[src/rtl/player_hit_handler.sv]
// Player hit handler: detects enemy-missile collisions with the player, requests
// missile removal, tracks lives and sequences ALIVE/EXPLODE/INVULN/GAME_OVER per frame.
module player_hit_handler #(
  parameter int LIVES_INIT     = 3,
  parameter int PLAYER_Y       = 440,
  parameter int PLAYER_W       = 32,
  parameter int PLAYER_H       = 16,
  parameter int MISSILE_W      = 2,
  parameter int MISSILE_H      = 8,
  parameter int EXPLODE_FRAMES = 45,
  parameter int INVULN_FRAMES  = 90,
  parameter int BLINK_SHIFT    = 3
) (
  input  logic       vsync,
  input  logic       reset_n,
  input  logic [3:0] state,
  input  logic       game_start,
  input  logic [9:0] playerX,
  input  logic       missile_exists,
  input  logic [9:0] missileX,
  input  logic [9:0] missileY,
  output logic       missile_clear,
  output logic [1:0] lives,
  output logic       player_visible,
  output logic       player_exploding,
  output logic       game_over
);

  localparam int CNT_MAX = (EXPLODE_FRAMES > INVULN_FRAMES) ? EXPLODE_FRAMES : INVULN_FRAMES;
  localparam int CNT_W   = $clog2(CNT_MAX + 1);

  localparam logic [CNT_W-1:0] EXP_LAST = CNT_W'(EXPLODE_FRAMES - 1);
  localparam logic [CNT_W-1:0] INV_LAST = CNT_W'(INVULN_FRAMES - 1);
  localparam logic [CNT_W-1:0] CNT_ONE  = CNT_W'(1);
  localparam logic [1:0]       LIVES_L  = 2'(LIVES_INIT);
  localparam logic [10:0]      PY       = 11'(PLAYER_Y);
  localparam logic [10:0]      PW       = 11'(PLAYER_W);
  localparam logic [10:0]      PH       = 11'(PLAYER_H);
  localparam logic [10:0]      MW       = 11'(MISSILE_W);
  localparam logic [10:0]      MH       = 11'(MISSILE_H);

  typedef enum logic [1:0] {
    ST_ALIVE     = 2'd0,
    ST_EXPLODE   = 2'd1,
    ST_INVULN    = 2'd2,
    ST_GAME_OVER = 2'd3
  } fsm_t;

  fsm_t             fsm_q, fsm_d;
  logic [CNT_W-1:0] cnt_q, cnt_d;
  logic [1:0]       lives_q, lives_d;
  logic             clear_q, clear_d;
  logic             visible_q, visible_d;
  logic             exploding_q, exploding_d;
  logic             game_over_q, game_over_d;

  logic [10:0] px_e, mx_e, my_e;
  logic        hit_s;
  logic        playing_s;

  assign playing_s = (state == 4'd1);
  assign px_e      = {1'b0, playerX};
  assign mx_e      = {1'b0, missileX};
  assign my_e      = {1'b0, missileY};

  // Strict-overlap test in 11-bit arithmetic so no sum can wrap
  assign hit_s = missile_exists
               && ((mx_e + MW) > px_e) && (mx_e < (px_e + PW))
               && ((my_e + MH) > PY)   && (my_e < (PY + PH));

  // State and output registers
  always_ff @(posedge vsync or negedge reset_n) begin
    if (!reset_n) begin
      fsm_q       <= ST_ALIVE;
      cnt_q       <= '0;
      lives_q     <= LIVES_L;
      clear_q     <= 1'b0;
      visible_q   <= 1'b1;
      exploding_q <= 1'b0;
      game_over_q <= 1'b0;
    end else begin
      fsm_q       <= fsm_d;
      cnt_q       <= cnt_d;
      lives_q     <= lives_d;
      clear_q     <= clear_d;
      visible_q   <= visible_d;
      exploding_q <= exploding_d;
      game_over_q <= game_over_d;
    end
  end

  // Next state, frame counter, lives and clear request
  always_comb begin
    fsm_d   = fsm_q;
    cnt_d   = cnt_q;
    lives_d = lives_q;
    clear_d = 1'b0;
    if (game_start) begin
      fsm_d   = ST_ALIVE;
      cnt_d   = '0;
      lives_d = LIVES_L;
    end else if (playing_s) begin
      case (fsm_q)
        ST_ALIVE: begin
          if (hit_s && (lives_q != 2'd0)) begin
            clear_d = 1'b1;
            lives_d = lives_q - 2'd1;
            cnt_d   = '0;
            if (lives_q == 2'd1) begin
              fsm_d = ST_GAME_OVER;
            end else begin
              fsm_d = ST_EXPLODE;
            end
          end else begin
            fsm_d = ST_ALIVE;
          end
        end
        ST_EXPLODE: begin
          if (cnt_q == EXP_LAST) begin
            fsm_d = ST_INVULN;
            cnt_d = '0;
          end else begin
            cnt_d = cnt_q + CNT_ONE;
          end
        end
        ST_INVULN: begin
          if (cnt_q == INV_LAST) begin
            fsm_d = ST_ALIVE;
            cnt_d = '0;
          end else begin
            cnt_d = cnt_q + CNT_ONE;
          end
        end
        ST_GAME_OVER: fsm_d = ST_GAME_OVER;
        default: begin
          fsm_d = ST_ALIVE;
          cnt_d = '0;
        end
      endcase
    end else begin
      clear_d = 1'b0;
    end
  end

  // Sprite flags derive from the upcoming state so they register alongside it
  always_comb begin
    visible_d   = 1'b0;
    exploding_d = 1'b0;
    game_over_d = 1'b0;
    case (fsm_d)
      ST_ALIVE:     visible_d = 1'b1;
      ST_EXPLODE:   exploding_d = 1'b1;
      ST_INVULN:    visible_d = ~cnt_d[BLINK_SHIFT];
      ST_GAME_OVER: begin
        exploding_d = 1'b1;
        game_over_d = 1'b1;
      end
      default:      visible_d = 1'b1;
    endcase
  end

  assign missile_clear    = clear_q;
  assign lives            = lives_q;
  assign player_visible   = visible_q;
  assign player_exploding = exploding_q;
  assign game_over        = game_over_q;

endmodule

[config.mk]
export PLATFORM = asap7
export DESIGN_NAME = player_hit_handler
export DESIGN_NICKNAME = d
export VERILOG_FILES = /design/src/rtl/player_hit_handler.sv
export SDC_FILE = /design/constraint.sdc
export NUM_CORES = 1
export LEC_CHECK = 0
export ABC_AREA = 1
export BUFFER_PORTS_ARGS = -buffer_cell BUFx2_ASAP7_75t_R
export CORE_AREA = 1 1 10.1 10.3
export CORNER = BC
export CTS_BUF_LIST = BUFx8_ASAP7_75t_R BUFx16f_ASAP7_75t_R
export DETAILED_ROUTE_END_ITERATION = 10
export DIE_AREA = 0 0 11.1 11.3
export SYNTH_ARGS = -nofsm -noshare
export SYNTH_HDL_FRONTEND = slang
export SYNTH_SLANG_ARGS = --single-unit
[constraint.sdc]
# times in ps, capacitances in fF
create_clock -name vsync -period 300 [get_ports vsync]
set_clock_uncertainty 10 [all_clocks]
set_input_delay 60 -clock vsync [delete_from_list [all_inputs] [get_ports vsync]]
set_output_delay 60 -clock vsync [all_outputs]
set_load 0.5 [all_outputs]
# [Yosys cells after proc, flatten, opt, wreduce, memory -nomap -nowiden]
# Index checks and enable logic that the tools add are counted.
[totals] latch_bits=0 regBits=15 output_inout_bits=6 n_memories=0 ramBits=0 rom_bits=0 word_cells=68
[op_classes] muxes=24 div_mod_pow=0 bitwise=1 order_cmp=4 n_reduce_logical=15 n_addsub=5 shift=0 multipliers=0 n_eq_ne=11
[ops] cell="$mux W7" count=5
[ops] cell="$pmux W7 S3" count=1
[ops] cell="$mux W2" count=10
[ops] cell="$add A10 B2 Y11 const B" count=1
[ops] cell="$add A10 B4 Y11 const B" count=1
[ops] cell="$add A10 B6 Y11 const B" count=1
[ops] cell="$gt A11 B10 Y1" count=1
[ops] cell="$gt A11 B9 Y1 const B" count=1
[ops] cell="$lt A10 B11 Y1" count=1
[ops] cell="$lt A10 B9 Y1 const B" count=1
[ops] cell="$eq A2 B2 Y1 const B" count=4
[ops] cell="$pmux W2 S4" count=1
[ops] cell="$reduce_bool A2 Y1" count=4
[ops] cell="$add A7 B1 Y7 const B" count=1
[ops] cell="$eq A7 B6 Y1 const B" count=1
[ops] cell="$eq A7 B7 Y1 const B" count=1
[ops] cell="$eq A2 B1 Y1 const B" count=3
[ops] cell="$mux W1" count=6
[ops] cell="$reduce_and A3 Y1" count=2
[ops] cell="$logic_and A1 B1 Y1" count=5
[ops] cell="$eq A4 B1 Y1 const B" count=1
[ops] cell="$logic_not A2 Y1" count=2
[ops] cell="$reduce_bool A4 Y1" count=1
[ops] cell="$ne A3 B3 Y1 const B" count=1
[ops] cell="other kinds (4)" count=4

# [Depth between registers and ports, before layout]
# Gate-level depths: netlist (run 1).
[depth] ltp_word=14 ltp_mapped=15 ltp_nobuf=14

# [Worst setup path after synthesis (run 1)]
# Ideal clock, no wire load.
[synth_timing] path_type="input to register" start="in missileX[3]" end="reg cnt_q[1]" stages=14 t_arrival_ps=260.8 setup_slack_ps=13.8 path_buffers=1 required_ps=274.6 cell_sequence="BUFx2 > NAND2x2 > NOR2x2 > NAND2x2 > NAND2x2 > NAND3x1 > OAI21x1 > INVx1 > OAI21x1 > AOI21x1 > OAI21x1 > AOI21x1 > INVx2 > OAI21x1"
[synth_between] elab_chain_len=9 elab_cells_between_ends=10
[synth_rtl] item="start, declared" line_no="20" rtl="input logic [9:0] missileX,"
[synth_rtl] item="$add A10 B2 Y11" line_no="68" rtl="&& ((mx_e + MW) > px_e) && (mx_e < (px_e + PW))"
[synth_rtl] item="$gt A11 B10 Y1" line_no="68"
[synth_rtl] item="$logic_and A1 B1 Y1" line_no="68"
[synth_rtl] item="$logic_and A1 B1 Y1 *" line_no="68"
[synth_rtl] item="$logic_and A1 B1 Y1 * (2 in series)" line_no="69" rtl="&& ((my_e + MH) > PY) && (my_e < (PY + PH));"
[synth_rtl] item="$logic_and A1 B1 Y1 *" line_no="105" rtl="if (hit_s && (lives_q != 2'd0)) begin"
[synth_rtl] item="$ne A3 B3 Y1 (no line) *"
[synth_rtl] item="$reduce_and A3 Y1 (no line) *"
[synth_rtl] item="end signal, assigned" line_no="83" rtl="cnt_q <= cnt_d;"
[synth_rtl] item="end, declared" line_no="50" rtl="logic [CNT_W-1:0] cnt_q, cnt_d;"
# Every way passes the cells marked *; elsewhere a longest branch is shown, timed or not.
# A chain may end at the register's enable or synchronous reset.

# [Final worst setup path (run 1)]
[layout_timing] start="in missileX[4]" end="reg cnt_q[4]"
# The elaborated chain is that of the path after synthesis.

==> results of run 1 <==
## cell usage in the layout (no fill, tap or decap), drive strengths merged, types with 5 or more instances in the layout
cell / netlist / routed
INV: 60 / 60
NAND2: 59 / 59
BUF: 8 / 57
AOI21: 29 / 29
NOR2: 29 / 29
OAI21: 28 / 28
NAND3: 15 / 15
DFFASRHQN: 14 / 14
TIEHI: 1 / 14
XOR2: 10 / 10
AND2: 9 / 9
AO21: 7 / 7
NOR3: 5 / 5
## worst paths after layout
kind | startpoint | endpoint | slack (ps) | cells past startpoint
max reg2reg | lives[0] | game_over | 79 | 12
max | missileX[4] | cnt_q[4] | 41 | 14
min | reset_n | cnt_q[6] | 22 | 1
max in group asynchronous | reset_n | lives[0] | 231 | 1
min in group vsync | cnt_q[4] | cnt_q[4] | 29 | 1
min reg2reg | cnt_q[4] | cnt_q[4] | 29 | 1
## layer usage
metal	vias to the layer above	track usage (%)
M7	-	0
M6	0	0
M5	0	1.74
M4	30	0.743
M3	69	12.0
M2	1195	11.4
M1	1023	-
## power by group through the flow
stage               logic [mW]  clock network, mW  registers (mW)
finish                   0.106             0.0838          0.0433
floorplan               0.0853                  0          0.0442
global placement         0.107                  0          0.0442
global route             0.112             0.0866          0.0433
detailed placement       0.108                  0          0.0442
CTS                      0.108             0.0847          0.0433
## sequential cells by signal, indices dropped and copies added, names as in the netlist
register	flops
lives	2
cnt_q	7
game_over	1
missile_clear	1
fsm_q	2
player_visible	1
## cells in the mapped netlist, types with 2 or more instances
master / n
INVx2_ASAP7_75t_R: 3
MAJx2_ASAP7_75t_R: 2
AOI21x1_ASAP7_75t_R: 29
NOR2x2_ASAP7_75t_R: 4
AND2x2_ASAP7_75t_R: 8
NAND2x1_ASAP7_75t_R: 52
NAND3x2_ASAP7_75t_R: 2
NAND3x1_ASAP7_75t_R: 13
AO21x1_ASAP7_75t_R: 7
NAND2x2_ASAP7_75t_R: 7
BUFx6f_ASAP7_75t_R: 2
DFFASRHQNx1_ASAP7_75t_R: 14
OR4x1_ASAP7_75t_R: 2
INVx1_ASAP7_75t_R: 57
AND3x1_ASAP7_75t_R: 4
OR3x1_ASAP7_75t_R: 2
XOR2x2_ASAP7_75t_R: 9
BUFx2_ASAP7_75t_R: 4
OR5x1_ASAP7_75t_R: 2
NOR2x1_ASAP7_75t_R: 25
OAI21x1_ASAP7_75t_R: 28
NOR3x1_ASAP7_75t_R: 5
AND4x1_ASAP7_75t_R: 2
XNOR2x2_ASAP7_75t_R: 2
## per-stage QoR
stage / utilization, % / hold slack (ps)
detailed placement: 45.8 / 28.2
floorplan: - / 24.2
CTS: 46.6 / 22.2
finish: 46.6 / 21.8
global route: 46.6 / 22.7
global placement: 45.8 / 28.6
## cells by family (layout without fill, tap and decap cells)
| logic type | after synthesis | count (layout) | share of synthesized area (%) |
|---|---|---|---|
| AOI/OAI and AO/OA | 66 | 66 | 23.2 |
| xor gates and xnor gates | 12 | 12 | 6.00 |
| adders and majority gates | 2 | 2 | 0.812 |
| buffers and inverters | 68 | 117 | 10.7 |
| DFF | 14 | 14 | 16.4 |
| other | 1 | 14 | 0.135 |
| and+or+nand+nor | 129 | 129 | 42.7 |
## area by class of cell
cell class | count | area (µm²)
repair buffers | 53 | 4.01
fillers | 505 | 44.5
tie cells | 14 | 0.612
well taps | 68 | 1.98
multi-input cells | 209 | 23.5
inverters | 60 | 2.67
flip-flops and latches | 14 | 5.31
clock buffers | 4 | 0.700
==> reports/qor.yml, run 1 <==
highest_layer: "M5"
design.final.nets: 393
yosysSeqAreaShare_pct: 16.4
remaining_drc_errors: 0
pin_count_of_the_biggest_net_entering_global_routing: 15
power.ir.vdd_worst_uv: 2050
tritoncts.num_buffers: 3
final-hold-violation-count: 0
clk_pin_slew_worst_paths_ps: 9
core_region_area_um2: 83.3
status: "complete, no violations"
numPortBuffers: 43
grt_first_pass_wirelength_um: 917
slew_headroom_pct: 84.4
final.setup.tns_ps: 0
netlist.area_leader.share_pct: 16.4
critical_path_buf_inv_count: 3
areaGrowthSynthToFinish_pct: 20.0
detailroute.via_count: 2317
initial_utilization_pct: 38.8
p_leak_nw: 21.5
power_density_nw_per_um2: 6020
post_place_setup_slack_ps: 6.55
worst_hold_path_type: "input pin to asynchronous set/reset pin"
synth.lib_cells_used.distinct: 31
placed_cell_area_um2: 38.1
power_uw: 234
timing.critical_path.cells: "BUFx2 -> NAND2x2 -> NOR2x2 -> NAND2x2 -> NAND2x2 -> NAND3x1 -> OAI21x1 -> INVx1 -> OAI21x1 -> AOI21x1 -> OAI21x1 -> AOI21x1 -> INVx2 -> OAI21x1"
synth_ff_type: "DFFASRHQNx1_ASAP7_75t_R"
synth_top_cell_by_area: "DFFASRHQNx1_ASAP7_75t_R"
wl_m3_um: 258
placedCellCount: 418
yosys-top-cells-area: "DFFASRHQNx1_ASAP7_75t_R, NAND2x1_ASAP7_75t_R, AOI21x1_ASAP7_75t_R, OAI21x1_ASAP7_75t_R, INVx1_ASAP7_75t_R"
drt_first_iter_violations: 15
postCtsResizedCells: 0
power_frac_clock_pct: 35.9
fmaxAchievable_mhz: 3860
detail_route.wirelength_um: 498
fp-row-count: 34
first_global_vias: 2399
ant_nets: 0
place_congestion: 0.540
wl_m2_um: 191
crit_arrival_ps: 267
die_area_um2: 125
num_antenna_cells: 0
grt_use_total_pct: 5.37
postLayoutCellArea_um2: 38.8
io-pin-count: 44
clock-sinks: 14
post-cts-setup-buffer-count: 0
netSwitchingPower_uw: 89.3
clock_latency_ps: 33
yosysWarnings: 1
setup_violation_total_in_the_final_timing_report: 0
criticalPathCategory: "input pin to register"
depth_of_the_cts_h_tree: 1
p_int_uw: 144
detailed_placement_hpwl_um: 471
fin_cells: 422
worst_path_slowest_cell: "OAI21x1_ASAP7_75t_R"
cpMostUsedCell: "OAI21x1_ASAP7_75t_R"
timing.critical_path.fanout_max: 6
drt-vias-per-instance: 5.49
worstSetupEndpointType: "register"
detailroute.wirelength.m4_um: 24
rsz0062_at_grt: "false"
cts.root.buffer_cell: "BUFx8_ASAP7_75t_R"
power_switching_share_pct: 38.2
timing.critical_path.slowest_cell_delay_ps: 22
final.setup.worst_slack_ps: 41.1
layout_worst_path_cycle_share_pct: 86.3
worst_ep_required_time_ps: 308
gr-total-overflow: 0
synthesis.area_per_instance_um2: 0.111
report.final.slew_viol_count: 0
worst_pin_slew_ps: 49.8
timing.max_cap.violations: 0
tritoncts: "done"
die-height_um: 11.3
worst_path_dominant_cell_family: "compound AO/OA/AOI/OAI gates"
crit_path_start_kind: "input pin"
ys_seq_elements: 14
layout-drive-gt1-share_pct: 27.1
syn_inst: 292
post_drt_wl_per_cell_um: 1.18
syn_area_um2: 32.3
timing.final.crit_period_ps: 259
pwr-share-seq_pct: 18.5
combinational_share_of_power_pct: 45.6
ctsLongestPathBuffers: 2
dr.pass1.iters: 3
synthArstFlopShare_pct: 100
hold_buffers: 0
die_width_um: 11.1
(Power assumes the default switching activity.)
==> run 2, diff against run 1 <==
--- a/config.mk
+++ b/config.mk
@@ -7,11 +7,12 @@
 export LEC_CHECK = 0
 export ABC_AREA = 1
 export BUFFER_PORTS_ARGS = -buffer_cell BUFx2_ASAP7_75t_R
-export CORE_AREA = 1 1 10.1 10.3
+export CORE_AREA = 1 1 9.6 9.8
 export CORNER = BC
 export CTS_BUF_LIST = BUFx8_ASAP7_75t_R BUFx16f_ASAP7_75t_R
 export DETAILED_ROUTE_END_ITERATION = 10
-export DIE_AREA = 0 0 11.1 11.3
+export DIE_AREA = 0 0 10.6 10.8
+export PLACE_DENSITY = 0.67
 export SYNTH_ARGS = -nofsm -noshare
 export SYNTH_HDL_FRONTEND = slang
 export SYNTH_SLANG_ARGS = --single-unit
==> reports/qor.yml, run 2 (synthesis gave the netlist of run 1 again) <==
timing.final.crit_period_ps: 264
layout_commonest_cell: "INVx1_ASAP7_75t_R"
grt_first_pass_wirelength_um: 934
ant_nets: 0
top_register: "cnt_q"
first_global_vias: 2367
fp-row-count: 32
power.ir.vdd_worst_uv: 1660
rsz0062_at_grt: "false"
worst_ep_required_time_ps: 308
hold_buffers: 0
rr_endpoint: "cnt_q[4]"
die-height_um: 10.8
report.final.slew_viol_count: 0
clock_latency_ps: 32
core_region_area_um2: 73.7
worst_hold_path_type: "input pin to asynchronous set/reset pin"
layout-drive-gt1-share_pct: 26.9
status: "complete, no violations"
timing.critical_path.fanout_max: 6
post-cts-setup-buffer-count: 0
fmaxAchievable_mhz: 3790
areaGrowthSynthToFinish_pct: 19.1
detail_route.wirelength_um: 509
grt_use_total_pct: 6.05
setup_violation_total_in_the_final_timing_report: 0
final-hold-violation-count: 0
post_place_setup_slack_ps: 2.77
worstSetupEndpointType: "register"
detailed_placement_hpwl_um: 472
crit_path_start_kind: "input pin"
reg_to_reg_setup_timing_slack_ps: 79
place_congestion: 0.546
cts.root.buffer_cell: "BUFx8_ASAP7_75t_R"
dr.pass1.iters: 4
largest_register_ffs: 7
power_density_nw_per_um2: 5650
postCtsResizedCells: 0
timing.max_cap.violations: 0
commonest_cells_after_routing_fill_and_taps_aside: "INVx1_ASAP7_75t_R, NAND2x1_ASAP7_75t_R, BUFx2_ASAP7_75t_R"
clk_pin_slew_worst_paths_ps: 9
pin_count_of_the_biggest_net_entering_global_routing: 15
worst-r2r-cell-count: 12
power_uw: 218
remaining_drc_errors: 0
crit_arrival_ps: 272
io-pin-count: 44
die_width_um: 10.6
design.final.nets: 393
worst_pin_slew_ps: 51.6
layout_worst_path_cycle_share_pct: 87.9
depth_of_the_cts_h_tree: 1
drt-vias-per-instance: 5.60
fill_cells: 428
hold_ws_ps: 22.2
crit-reg2reg-launch: "lives[0]"
finalCoreUtilization_pct: 52.3
tritoncts.num_buffers: 3
final.setup.worst_slack_ps: 36.4
criticalPathCategory: "input pin to register"
clock-sinks: 14
ctsLongestPathBuffers: 2
initial_utilization_pct: 43.9
p_leak_nw: 21.4
drt_first_iter_violations: 37
numPortBuffers: 43
post_drt_wl_per_cell_um: 1.22
detailroute.via_count: 2335
final.setup.tns_ps: 0
layout.area.seq_um2: 5.31
tritoncts: "done"
die_area_um2: 114
gr-total-overflow: 0
slew_headroom_pct: 83.9
area_taken_by_multi_input_logic_gates_um2: 23.5
num_antenna_cells: 0
==> run 2: cell types whose count changed in the layout (fill, tap and decap cells not counted), sizes merged <==
| cell | before | now |
|---|---|---|
| BUF | 57 | 56 |
==> run 2: routing by layer <==
metal,routed length (µm),up-vias,share of wire [%],GRT usage (%)
M5,22,0,4.3,2.00
M7,0,-,0,0
M6,0,0,0,0
M1,-,1022,-,-
M2,196,1204,39,13.2
M3,265,81,52,13.1
M4,25,28,4.9,0.963
==> run 2: cell type report <==
type	count	area share [%]
Clock buffer	3	1.36
Tie cell	14	1.59
Tap cell	64	4.84
Timing Repair Buffer	53	10.4
Sequential cell	14	13.8
Inverter	60	6.93
Multi-Input combinational cell	209	61.1
==> run 2: power breakdown <==
group	switching [mW]	internal, mW	leakage, nW	total (mW)
registers	0.0000636	0.0433	1.48	0.0434
logic	0.0657	0.0408	19.5	0.107
clock network	0.0226	0.0452	0.457	0.0679
==> run 2: metrics by stage <==
stage,instances,area [µm²]
final,417,38.5
after CTS,417,38.5
after global placement,414,38.0
after floorplan,305,32.9
after detailed placement,414,38.0
after global routing,417,38.5
==> run 2: critical path: stages <==
cell and delay, ps:
BUFx2_ASAP7_75t_R 14, NAND2x2_ASAP7_75t_R 15, NOR2x2_ASAP7_75t_R 23, NAND2x2_ASAP7_75t_R 17
NAND2x2_ASAP7_75t_R 10, NAND3x1_ASAP7_75t_R 12, OAI21x1_ASAP7_75t_R 23, NOR2x2_ASAP7_75t_R 13
NAND2x2_ASAP7_75t_R 9, OAI21x1_ASAP7_75t_R 17, OAI21x1_ASAP7_75t_R 10, AOI21x1_ASAP7_75t_R 20
INVx2_ASAP7_75t_R 13, OAI21x1_ASAP7_75t_R 10
==> run 2: worst max-delay path by stage <==
stage                start  endpoint  slack [ps]  cells after the start
2_1_floorplan  missileX[3]  cnt_q[1]          14                     14
4_1_cts        missileX[1]  cnt_q[1]          37                     14
3_3_place_gp   missileX[1]  cnt_q[1]           8                     14
6_report       missileX[1]  cnt_q[4]          36                     14
5_1_grt        missileX[1]  cnt_q[1]          25                     14
3_5_place_dp   missileX[1]  cnt_q[4]           3                     14
==> run 3, diff against run 2 <==
==> config.mk (replaced) <==
export PLATFORM = asap7
export DESIGN_NAME = player_hit_handler
export DESIGN_NICKNAME = d
export VERILOG_FILES = /design/src/rtl/player_hit_handler.sv
export SDC_FILE = /design/constraint.sdc
export NUM_CORES = 1
export LEC_CHECK = 0
export ABC_AREA = 1
export CORE_AREA = 1 1 8.8 9
export CORNER = BC
export CTS_BUF_LIST = BUFx8_ASAP7_75t_R BUFx16f_ASAP7_75t_R
export DETAILED_ROUTE_END_ITERATION = 10
export DIE_AREA = 0 0 9.8 10
export DONT_BUFFER_PORTS = 1
export PLACE_DENSITY = 0.72
export SYNTH_ARGS = -nofsm -noshare
export SYNTH_HDL_FRONTEND = slang
export SYNTH_SLANG_ARGS = --single-unit
==> reports/qor.yml, run 3 (synthesis gave the netlist of run 1 again) <==
status: "complete, no violations"
post-cts-setup-buffer-count: 0
ant_nets: 0
detailroute.wirelength.m4_um: 28
initial_utilization_pct: 53.5
detailroute.via_count: 2166
post_place_setup_slack_ps: 17.7
crit_arrival_ps: 256
first_global_vias: 2205
tritoncts: "done"
final.setup.tns_ps: 0
cts.root.buffer_cell: "BUFx8_ASAP7_75t_R"
final.setup.worst_slack_ps: 52.5
placed_cell_area_um2: 33.8
timing.max_cap.violations: 0
power_uw: 211
depth_of_the_cts_h_tree: 1
fp-row-count: 29
detailed_placement_hpwl_um: 435
hold_buffers: 1
grt_use_total_pct: 6.48
drt_first_iter_violations: 4
worst_ep_required_time_ps: 308
drt-vias-per-instance: 6.02
grt_first_pass_wirelength_um: 861
postCtsResizedCells: 0
layout-drive-gt1-share_pct: 14.6
place_congestion: 0.517
p_leak_nw: 18.7
commonest_cells_after_routing_fill_and_taps_aside: "INVx1_ASAP7_75t_R, NAND2x1_ASAP7_75t_R, AOI21x1_ASAP7_75t_R"
combinational_share_of_power_pct: 39.3
detail_route.wirelength_um: 474
postLayoutCellArea_um2: 34.6
pin_count_of_the_biggest_net_entering_global_routing: 15
die_width_um: 9.80
report.final.slew_viol_count: 0
final-hold-violation-count: 0
clock_latency_ps: 33
power_density_nw_per_um2: 6100
crit_path_start_kind: "input pin"
gr-total-overflow: 0
worst_hold_path.num_cells: 1
top_register: "cnt_q"
power.ir.vdd_worst_uv: 1990
die_area_um2: 98.0
numPortBuffers: 0
rsz0062_at_grt: "false"
finalCoreUtilization_pct: 57.2
worst-r2r-cell-count: 12
clk_pin_slew_worst_paths_ps: 10
criticalPathCategory: "input pin to register"
wl_m3_um: 246
setup_violation_total_in_the_final_timing_report: 0
num_antenna_cells: 0
worstSetupEndpointType: "register"
areaGrowthSynthToFinish_pct: 6.94
netSwitchingPower_uw: 77.4
pwr-share-seq_pct: 20.5
worst_pin_slew_ps: 49.6
timing.critical_path.fanout_max: 6
slew_headroom_pct: 84.5
die-height_um: 10
remaining_drc_errors: 0
tritoncts.num_buffers: 3
p_int_uw: 133
design.final.nets: 341
layout_commonest_cell: "INVx1_ASAP7_75t_R"
largest_register_ffs: 7
ctsLongestPathBuffers: 2
power_frac_clock_pct: 40.1
wl_m2_um: 168
clock-sinks: 14
layout_worst_path_cycle_share_pct: 82.5
power_switching_share_pct: 36.7
worst_hold_path_type: "input pin to register"
dr.pass1.iters: 3
timing.final.crit_period_ps: 247
fmaxAchievable_mhz: 4040
core_region_area_um2: 60.5
post_drt_wl_per_cell_um: 1.32
io-pin-count: 44
-- run 3: path summary, 6_finish.rpt --
kind / slack, ps / start / to
worst max register to register: 79 / lives[0] / game_over
worst min register to register: 29 / cnt_q[4] / cnt_q[4]
worst max-delay path: 53 / missileX[1] / cnt_q[1]
worst min-delay path: 13 / game_start / missile_clear
min in group asynchronous: 22 / reset_n / cnt_q[2]
max in group asynchronous: 231 / reset_n / lives[1]
-- run 3: layout make-up --
cell class / instances / area (µm²)
Clock buffer: 4 / 0.700
Fill cell: 367 / 25.9
Inverter: 60 / 2.67
Multi-Input combinational cell: 209 / 23.5
Sequential cell: 14 / 5.31
Tap cell: 58 / 1.69
Tie cell: 14 / 0.612
Timing Repair Buffer: 1 / 0.0729
-- run 3: stage by stage --
step	hold slack, ps	std cells
floorplan	24.2	305
CTS	11.9	360
finish	12.6	360
global route	12.6	360
global placement	28.3	355
detailed placement	28.6	355
-- run 3: per-layer routing --
metal  share of wire, %  vias up  global-route usage (%)
M1                    -      918                       -
M2                   35     1137                    12.8
M3                   52       80                    14.3
M4                  5.9       31                    1.40
M5                  6.5        0                    2.76
M6                    0        0                       0
M7                    0        -                       0
-- run 3: critical path, stage by stage --
cell	delay, ps
NAND2x2_ASAP7_75t_R	14
NOR2x2_ASAP7_75t_R	24
NAND2x2_ASAP7_75t_R	17
NAND2x2_ASAP7_75t_R	10
NAND3x1_ASAP7_75t_R	12
OAI21x1_ASAP7_75t_R	22
INVx1_ASAP7_75t_R	12
OAI21x1_ASAP7_75t_R	9
AOI21x1_ASAP7_75t_R	18
OAI21x1_ASAP7_75t_R	10
AOI21x1_ASAP7_75t_R	20
INVx2_ASAP7_75t_R	13
OAI21x1_ASAP7_75t_R	10
-- run 3: power by group through the flow --
| stage | Sequential (mW) | Combinational, mW | Clock, mW |
|---|---|---|---|
| after global routing | 0.0433 | 0.0878 | 0.0867 |
| final | 0.0433 | 0.0830 | 0.0846 |
| after floorplan | 0.0442 | 0.0853 | 0 |
| after detailed placement | 0.0442 | 0.0820 | 0 |
| after global placement | 0.0442 | 0.0812 | 0 |
| after CTS | 0.0433 | 0.0837 | 0.0849 |
